### config.mk
export PLATFORM = ihp-sg13g2
export DESIGN_NAME = gear_selector_fsm
export DESIGN_NICKNAME = d
export VERILOG_FILES = /design/src/rtl/gear_pkg.sv /design/src/rtl/gear_selector_fsm_lever_debounce.sv /design/src/rtl/gear_selector_fsm.sv
export SDC_FILE = /design/constraint.sdc
export NUM_CORES = 1
export LEC_CHECK = 0
export ABC_AREA = 0
export BUFFER_PORTS_ARGS = -buffer_cell sg13g2_buf_2
export CORE_MARGIN = 20
export CORE_UTILIZATION = 54
export CTS_BUF_LIST = sg13g2_buf_8
export CTS_CLUSTER_DIAMETER = 80
export DETAILED_ROUTE_END_ITERATION = 16
export GPL_TIMING_DRIVEN = 0
export PLACE_DENSITY = 0.79
export REMOVE_ABC_BUFFERS = 1
export SLEW_MARGIN = 10
export SYNTH_ARGS = -nofsm -noshare
export SYNTH_HDL_FRONTEND = slang
export SYNTH_HIERARCHICAL = 1
export SYNTH_SLANG_ARGS = --single-unit
### constraint.sdc
create_clock -name clk -period 1.6 [get_ports clk]
set_clock_uncertainty 0.15 [all_clocks]
set_input_delay 0 -clock clk [delete_from_list [all_inputs] [get_ports clk]]
set_output_delay 0 -clock clk [all_outputs]
set_load 0.01 [all_outputs]
### src/rtl/gear_pkg.sv
// gear_pkg: shared state type, lever codes and led index helpers for the gear selector.
package gear_pkg;
  typedef enum logic [2:0] {PARK, REVERSE, NEUTRAL, DRIVE, EXIT_DOWN} state_t;
  localparam logic [3:0] LEV_D = 4'b0001;
  localparam logic [3:0] LEV_N = 4'b0010;
  localparam logic [3:0] LEV_R = 4'b0100;
  localparam logic [3:0] LEV_P = 4'b1000;
  function automatic int idx_p(int n);
    return n;
  endfunction
  function automatic int idx_n(int n);
    return n + 1;
  endfunction
  function automatic int idx_r(int n);
    return n + 2;
  endfunction
  function automatic state_t lev_state(logic [3:0] lev);
    return lev == LEV_R ? REVERSE : lev == LEV_N ? NEUTRAL : lev == LEV_D ? DRIVE : PARK;
  endfunction
  function automatic int state_idx(state_t s, int n);
    return s == REVERSE ? idx_r(n) : s == NEUTRAL ? idx_n(n) : idx_p(n);
  endfunction
endpackage

### src/rtl/gear_selector_fsm_lever_debounce.sv
// lever_debounce: accepts a lever value after DEBOUNCE_CYCLES identical samples, flags held invalid patterns.
module lever_debounce
  import gear_pkg::*;
#(
  parameter int DEBOUNCE_CYCLES = 4
) (
  input  logic       clk,
  input  logic       rst,
  input  logic [3:0] sw,
  output logic [3:0] lever_req,
  output logic       lever_fault
);
  localparam int CW = $clog2(DEBOUNCE_CYCLES + 1);
  localparam logic [CW-1:0] CMAX = CW'(DEBOUNCE_CYCLES);
  logic [3:0] last;
  logic [CW-1:0] cnt, cnt_n;
  logic valid;
  always_comb begin
    cnt_n = sw != last ? CW'(1) : cnt == CMAX ? cnt : cnt + CW'(1);
    valid = sw != 4'd0 && (sw & (sw - 4'd1)) == 4'd0;
  end
  always_ff @(posedge clk)
    if (rst) begin
      last <= LEV_P;
      cnt <= '0;
      lever_req <= LEV_P;
      lever_fault <= 1'b0;
    end else begin
      last <= sw;
      cnt <= cnt_n;
      if (cnt_n == CMAX) begin
        lever_req <= valid ? sw : lever_req;
        lever_fault <= !valid;
      end
    end
endmodule

### src/rtl/gear_selector_fsm.sv
// gear_selector_fsm: debounced P/R/N/D lever, brake interlock, dwell-timed auto-shifting and one-hot leds.
module gear_selector_fsm
  import gear_pkg::*;
#(
  parameter int NUM_DRIVE_GEARS = 4,
  parameter int DEBOUNCE_CYCLES = 4,
  parameter int SHIFT_DELAY = 8
) (
  input  logic                                 clk,
  input  logic                                 rst,
  input  logic [3:0]                           sw,
  input  logic                                 brake,
  input  logic                                 throttle,
  output logic [NUM_DRIVE_GEARS+2:0]           led,
  output logic [$clog2(NUM_DRIVE_GEARS+1)-1:0] gear,
  output logic                                 shifting,
  output logic                                 lever_fault
);
  localparam int GW = $clog2(NUM_DRIVE_GEARS + 1);
  localparam int CW = $clog2(SHIFT_DELAY);
  localparam int LW = NUM_DRIVE_GEARS + 3;
  localparam logic [GW-1:0] G1 = GW'(1);
  localparam logic [GW-1:0] GN = GW'(NUM_DRIVE_GEARS);
  localparam logic [CW-1:0] CMAX = CW'(SHIFT_DELAY - 1);
  logic [3:0] lever_req;
  state_t state, state_n, rs;
  logic [GW-1:0] gear_n;
  logic [CW-1:0] cnt, cnt_n;
  logic [LW-1:0] led_n;
  logic expire, drv_n;
  lever_debounce #(.DEBOUNCE_CYCLES(DEBOUNCE_CYCLES)) u_deb (
    .clk(clk),
    .rst(rst),
    .sw(sw),
    .lever_req(lever_req),
    .lever_fault(lever_fault)
  );
  // EXIT_DOWN's target is simply the live P/R request, so retargeting needs no extra state.
  always_comb begin
    rs = lev_state(lever_req);
    expire = cnt == CMAX;
    state_n = state;
    gear_n = gear;
    cnt_n = expire ? '0 : cnt + CW'(1);
    case (state)
      PARK: state_n = brake ? rs : PARK;
      NEUTRAL: state_n = rs;
      REVERSE: state_n = rs == DRIVE && !brake ? REVERSE : rs;
      DRIVE:
        if (rs == NEUTRAL) state_n = NEUTRAL;
        else if (rs != DRIVE) state_n = gear == G1 ? rs : EXIT_DOWN;
        else if (expire) gear_n = throttle ? (gear < GN ? gear + G1 : gear) : (gear > G1 ? gear - G1 : gear);
      EXIT_DOWN:
        if (rs == DRIVE || rs == NEUTRAL) state_n = rs;
        else if (expire && gear == G1) state_n = rs;
        else if (expire) gear_n = gear - G1;
      default: state_n = PARK;
    endcase
    drv_n = state_n == DRIVE || state_n == EXIT_DOWN;
    if (state_n != state) cnt_n = '0;
    if (!drv_n) gear_n = '0;
    else if (gear == '0) gear_n = G1;
    led_n = drv_n ? LW'(1) << (gear_n - G1) : LW'(1) << state_idx(state_n, NUM_DRIVE_GEARS);
  end
  always_ff @(posedge clk)
    if (rst) begin
      state <= PARK;
      gear <= '0;
      cnt <= '0;
      shifting <= 1'b0;
      led <= LW'(1) << idx_p(NUM_DRIVE_GEARS);
    end else begin
      state <= state_n;
      gear <= gear_n;
      cnt <= cnt_n;
      shifting <= state_n == EXIT_DOWN;
      led <= led_n;
    end
endmodule

==> results of run 1 <==
-- placed cells by master, fill, tap and decap left out, types with 2 or more instances in the layout --
cell type	instances
dfrbpq_2	10
nor2_1	16
buf_8	8
nor4_2	4
nor3_1	5
a22oi_1	3
nand2_2	4
nand2_1	14
tiehi	28
dfrbpq_1	18
and3_1	2
or2_1	7
inv_1	7
nand4_1	4
and2_1	4
xnor2_1	9
a221oi_1	8
nand2b_1	6
buf_2	29
o21ai_1	8
dlygate4sd3_1	5
nor2_2	2
xor2_1	2
a21oi_2	3
a21oi_1	10
a21o_1	7
mux2_1	5
nor2b_1	10
buf_1	25
nand3b_1	5
nand3_1	5
or3_2	2
nor2b_2	3
-- area by class of cell --
cell class	instances	area, sq um
repair buffers	63	611
tie cells	28	203
multi-input cells	155	1700
clock buffers	5	118
fillers	248	1350
flip-flops and latches	28	1390
inverters	7	38.1
-- per-stage QoR --
stage	setup slack, ns	total power [uW]	area (sq um)	setup TNS [ns]
2_1_floorplan	-0.0473	1060	3240	-0.290
3_3_place_gp	-0.455	1100	3410	-4.33
3_5_place_dp	-0.384	1100	3480	-2.25
4_1_cts	-0.0175	1510	3910	-0.0175
5_1_grt	-0.172	1570	4060	-1.15
6_report	-0.0600	1520	4060	-0.232
-- critical path, stage by stage (launching register included) --
cell and delay [ns]:
dfrbpq_2 0.20, nand3_1 0.16, nor3_2 0.15, buf_2 0.13, buf_1 0.08, a21oi_1 0.06
a21o_1 0.13, buf_2 0.09, a22oi_1 0.15, nand2b_1 0.09, a221oi_1 0.13
-- flip-flops by register name (all words and copies together) (netlist names) --
name,count
shifting,1
u_deb/cnt,3
state,2
cnt,3
gear,3
led,7
u_deb/lever_fault,1
u_deb/lever_req,4
u_deb/last,4
-- power by group --
part	internal [uW]	switching [uW]
clock network	231	154
registers	973	12.6
logic	71.6	75.9
-- routing by layer --
layer / share of wire / GRT usage / vias to the layer above
Metal5: 0 / 0 / -
Metal2: 0.58 / 0.165 / 704
Metal3: 0.38 / 0.0842 / 55
Metal1: - / - / 868
Metal4: 0.046 / 0.00106 / 0
-- cells in the mapped netlist (all sizes together) (7+ instances only) --
cell type / instances
inv: 7
a21o: 8
dfrbpq: 28
a21oi: 13
o21ai: 8
nor2: 18
nor2b: 13
xnor2: 9
a221oi: 8
nand2: 18
nand2b: 7
or2: 7
-- repair_timing --
| action | in CTS | in global routing |
|---|---|---|
| hold endpoints to repair | 6 | 0 |
| pin swaps | 12 | 19 |
| resized for setup | 18 | 25 |
| setup buffers | 22 | 8 |
| endpoints found under the setup margin | 13 | 17 |
| hold buffers | 5 | 0 |
-- kinds of logic (layout without fill, tap and decap cells) --
| kind of cell | count (synthesis) | after routing |
|---|---|---|
| other | 2 | 28 |
| muxes | 6 | 6 |
| and+or+nand+nor | 98 | 98 |
| buffers and inverters | 13 | 75 |
| AOI/OAI and AO/OA | 40 | 40 |
| DFF | 28 | 28 |
| xor gates and xnor gates | 11 | 11 |
-- final timing paths --
| kind | to | slack [ns] |
|---|---|---|
| setup / recovery | led[2]$_SDFF_PP0_ | -0.06 |
| hold reg to reg | u_deb/lever_fault$_SDFFE_PP0P_ | 0.16 |
| hold / removal | u_deb/lever_fault$_SDFFE_PP0P_ | 0.16 |
| setup reg to reg | led[2]$_SDFF_PP0_ | -0.06 |
==> results.py, run 1 <==
metrics = {
    "yosys": {
        "synth-compound-area-share": 0.142,
        "yosys_register_bits": 28,
        "synth_cell_types": 33,
        "ys_warn_count": 4,
        "synth_comb_area_leader": "simple AND/OR/NAND/NOR gates",
        "synth_top_area_share": 0.443,
        "synth-simple-area-share": 0.295,
        "ys_seq_area_frac": 0.443,
        "ys_top_cells_by_area": "dfrbpq_1 44%, xnor2_1 4.2%, nor2_1 4.0%, a21oi_1 3.8%, nor2b_1 3.8%",
        "synth-main-ff-cell": "dfrbpq_1",
        "muxShareOfSynthArea": 0.0357,
        "syn_inst": 198,
        "syn_area_sq_um": 3100,
        "syn_area_per_cell_sq_um": 15.6,
        "synth_area_leader_cell": "dfrbpq_1",
        "synth_xor_area_frac": 0.0516,
    },
    "floorplanning": {
        "io_pins": 20,
        "start_util": 0.572,
        "die_height_microns": 116,
        "rows": 19,
        "die_area_sq_um": 13400,
        "placeableCoreArea_sq_um": 5410,
        "die_x_microns": 116,
        "n_tap_cell": 0,
    },
    "clock_network": {
        "cts_tree": "built",
        "cts_root_buf": "buf_8",
        "clk_latency_ns": 0.14,
        "path_clk_slew_ns": 0.03,
        "h-tree-depth": 2,
        "clock-sinks": 28,
        "clock_path_buffers": 2,
        "cts_buffers": 5,
    },
    "grt": {
        "grt_max_degree": 9,
        "grt_pass1_wl_microns": 9240,
        "track_usage": 0.0598,
        "grt-ovfl-total": 0,
        "first_global_vias": 1539,
        "antenna_found_initial": 0,
    },
    "routing": {
        "avgViaCountPerCell": 5.69,
        "wl_per_cell_microns": 21.1,
        "metal3_length_microns": 2280,
        "wl_metal2_microns": 3480,
        "drc": 0,
        "first_iter_violations": 84,
        "vias": 1627,
        "dr_wl_metal4_microns": 277,
        "drt_first_pass_iters": 4,
        "ant_nets": 0,
        "routed_wl_microns": 6030,
    },
    "cells_and_area": {
        "nets": 296,
        "diodes": 0,
        "final_cells": 286,
        "drive_gt1_frac": 0.252,
        "post-route-util": 0.751,
        "area_growth_syn_to_layout_pct": 31.2,
    },
    "sta": {
        "post-route-period-util": 1.04,
        "fanout_violations": 0,
        "slew_headroom": 0.876,
        "worst_slew_pin_slew_ns": 0.311,
        "report.final.setup_viol": 8,
        "slew_violations": 0,
        "max_freq_mhz": 602,
        "whs_ns": 0.158,
        "rsz0062_at_grt": "yes",
        "final_hold_viol_count": 0,
        "period_minus_slack_ns": 1.66,
        "fin_ws_ns": -0.0600,
    },
    "placement": {
        "routabilityCongestion": 0.522,
        "dp.cells": 246,
        "numPortBuffers": 19,
        "hpwlAfterDp_microns": 3920,
    },
    "power": {
        "power_per_cell_area_nw_per_um2": 373,
        "leakage_uw": 0.110,
        "ir_worst_vdd_mv": 3.33,
    },
    "outcome": {
        "status": "finished, violations left",
        "violations": "negative setup slack",
    },
    "critical_path": {
        "critPathKind": "reg -> reg",
        "rr_worst_depth": 10,
        "worstPathArrival_ns": 1.52,
        "crit_path_start": "cnt[0]$_SDFF_PP0_",
        "path_max_fanout": 5,
        "crit_required_ns": 1.46,
        "cp-start-kind": "register",
        "crit_path_end_kind": "register",
        "r2r-start": "cnt[0]$_SDFF_PP0_",
    },
    "min_path": {
        "worstHoldStart": "u_deb/lever_fault$_SDFFE_PP0P_",
        "hold_path.class": "reg -> reg",
        "whs_path_depth": 2,
    },
    "job": {
        "maxCapViolations": 0,
    },
}
Note: power is estimated with default switching activity, not from simulation.
==> run 2, diff against run 1 <==
CAP_MARGIN = 10   (was unset)
PLACE_DENSITY = unset   (was 0.79)
PLACE_DENSITY_LB_ADDON = 0.08   (was unset)
==> run 2 against run 1 <==
The flow still finishes with violations (negative setup slack). Die area unchanged. Combinational power about the same. Sequential share of layout area down 0.27 points. Hold slack worse by 0.062 ns. Register-to-register slack worse by 0.04 ns. Global-route usage up 0.21 points. Setup slack worse by 0.037 ns. Via count up 5.0%. Clock-buffer cell count unchanged. Critical path depth unchanged. Critical path type unchanged.
==> results.py, run 2 (synthesis results as in run 1) <==
metrics = {
    "outcome": {
        "status": "finished, violations left",
        "violations": "negative setup slack",
    },
    "routing": {
        "vias": 1709,
        "metal3_length_microns": 2220,
        "routed_wl_microns": 6180,
        "wl_per_cell_microns": 21.2,
        "first_iter_violations": 99,
        "dr_wl_metal4_microns": 601,
        "ant_nets": 0,
        "highest_layer": "Metal5",
        "wl_metal2_microns": 3340,
        "drt_first_pass_iters": 4,
        "avgViaCountPerCell": 5.85,
        "drc": 0,
    },
    "clock_network": {
        "cts_tree": "built",
        "path_clk_slew_ns": 0.03,
        "clk_latency_ns": 0.14,
        "clock-sinks": 28,
        "h-tree-depth": 2,
        "cts_root_buf": "buf_8",
        "cts_buffers": 5,
        "clock_path_buffers": 2,
    },
    "job": {
        "maxCapViolations": 0,
    },
    "grt": {
        "grt-ovfl-total": 0,
        "grt_pass1_wl_microns": 9790,
        "track_usage": 0.0620,
        "grt_max_degree": 9,
        "first_global_vias": 1649,
        "antenna_found_initial": 0,
    },
    "floorplanning": {
        "rows": 19,
        "io_pins": 20,
        "n_tap_cell": 0,
        "die_height_microns": 116,
        "die_area_sq_um": 13400,
        "start_util": 0.572,
        "placeableCoreArea_sq_um": 5410,
        "die_x_microns": 116,
    },
    "critical_path": {
        "path_max_fanout": 6,
        "r2r-start": "u_deb/lever_req[2]$_SDFFE_PP0P_",
        "cp-start-kind": "register",
        "rrSetupSlack_ns": -0.1,
        "crit_required_ns": 1.45,
        "critPathKind": "reg -> reg",
        "r2r_end": "led[0]$_SDFF_PP0_",
        "rr_worst_depth": 10,
        "crit_path_end_kind": "register",
        "worstPathArrival_ns": 1.54,
    },
    "cells_and_area": {
        "top_register": "led",
        "diodes": 0,
        "drive_gt1_frac": 0.219,
        "nets": 302,
        "post-route-util": 0.755,
        "layout_commonest_cell": "buf_1",
        "design_area_sq_um": 4090,
        "fill_cells": 237,
        "final_cells": 292,
        "final_cell_mix": "32 x buf_1, 28 x tiehi, 27 x buf_2, 20 x dfrbpq_1, 15 x nor2_1",
        "area_growth_syn_to_layout_pct": 31.9,
        "top_regs": "led (7), u_deb/last (4), u_deb/lever_req (4)",
        "largest_register_ffs": 7,
    },
    "sta": {
        "fin_ws_ns": -0.0967,
        "fanout_violations": 0,
        "final_hold_viol_count": 0,
        "post-route-period-util": 1.06,
        "slew_headroom": 0.877,
        "max_freq_mhz": 589,
        "rsz0062_at_grt": "yes",
        "worst_slew_pin_slew_ns": 0.309,
        "period_minus_slack_ns": 1.70,
        "slew_violations": 0,
        "report.final.setup_viol": 9,
    },
    "power": {
        "switching_share": 0.161,
        "p_int_uw": 1270,
        "p_clk_frac": 0.256,
        "seq_power_share": 0.648,
        "p_comb_frac": 0.096,
        "leakage_uw": 0.110,
        "ir_worst_vdd_mv": 5.58,
        "power_per_cell_area_nw_per_um2": 371,
        "p_switching_uw": 245,
    },
    "placement": {
        "numPortBuffers": 19,
        "placed_area_sq_um": 3480,
        "hpwlAfterDp_microns": 4060,
        "pre_cts_slack_ns": -0.327,
        "routabilityCongestion": 0.499,
        "dp.cells": 247,
    },
    "min_path": {
        "hold_path.class": "in -> reg",
        "worstHoldStart": "sw[2]",
        "whs_endpoint": "u_deb/cnt[2]$_SDFF_PP0_",
        "whs_path_depth": 4,
    },
}
-- run 2: cell count changes in the layout (fill, tap and decap cells not counted), moves of 2 or more --
cell,change
dfrbpq_2,-2
buf_1,+7
nor2b_2,-2
buf_2,-2
dfrbpq_1,+2
nor2b_1,+2
-- run 2: worst max path at each step --
stage                                     from           endpoint  slack (ns)  depth (start not counted)
6_report       u_deb/lever_req[2]$_SDFFE_PP0P_  led[0]$_SDFF_PP0_        -0.1                         10
3_5_place_dp                gear[1]$_SDFF_PP0_  cnt[0]$_SDFF_PP0_       -0.33                          9
3_3_place_gp                gear[1]$_SDFF_PP0_  cnt[0]$_SDFF_PP0_       -0.39                          7
5_1_grt        u_deb/lever_req[2]$_SDFFE_PP0P_  led[0]$_SDFF_PP0_       -0.16                         11
4_1_cts                      cnt[1]$_SDFF_PP0_  cnt[0]$_SDFF_PP0_       -0.01                          8
2_1_floorplan               gear[1]$_SDFF_PP0_  cnt[0]$_SDFF_PP0_       -0.05                          7
-- run 2: layout make-up --
type,instances,area [sq um],share of cell area
sequential,28,1390,0.339
multi-input combinational,155,1680,0.412
timing repair buffer,69,659,0.161
inverter,7,38.1,0.00933
tie,28,203,0.0497
clock buffer,5,118,0.0289
-- run 2: per-layer routing --
| layer | track usage | vias up |
|---|---|---|
| Metal1 | - | 876 |
| Metal2 | 0.172 | 741 |
| Metal3 | 0.0803 | 88 |
| Metal4 | 0.00915 | 4 |
| Metal5 | 0 | - |
-- run 2: worst max-delay path, cell delays in order (launching register included) --
cell      delay [ns]
dfrbpq_2        0.19
or2_1           0.13
buf_1           0.08
nor3_2          0.13
buf_2           0.14
buf_1           0.09
and3_1          0.13
nor4_2          0.06
and2_2          0.14
or3_2           0.17
a221oi_1        0.14
-- run 2: stage by stage --
step / total power [uW] / hold WS (ns) / setup TNS, ns
final: 1520 / 0.0960 / -0.352
after global routing: 1570 / 0.131 / -1.19
after CTS: 1510 / 0.0900 / -0.0177
after detailed placement: 1100 / 0.0572 / -2.03
after global placement: 1090 / 0.0548 / -3.92
after floorplan: 1060 / -0.0973 / -0.290
-- run 2: timing repair --
action	CTS	global route
resized for setup	18	14
endpoints found under the hold margin	5	0
setup buffers	24	12
pin swaps	13	20
hold buffers	5	0
endpoints found under the setup margin	13	17
-- run 2: power by group through the flow --
stage / sequential, uW / combinational [uW] / clock (uW)
after global placement: 992 / 102 / 0
after CTS: 981 / 132 / 401
after detailed placement: 989 / 115 / 0
final: 983 / 146 / 387
after global routing: 984 / 161 / 427
after floorplan: 991 / 70.0 / 0
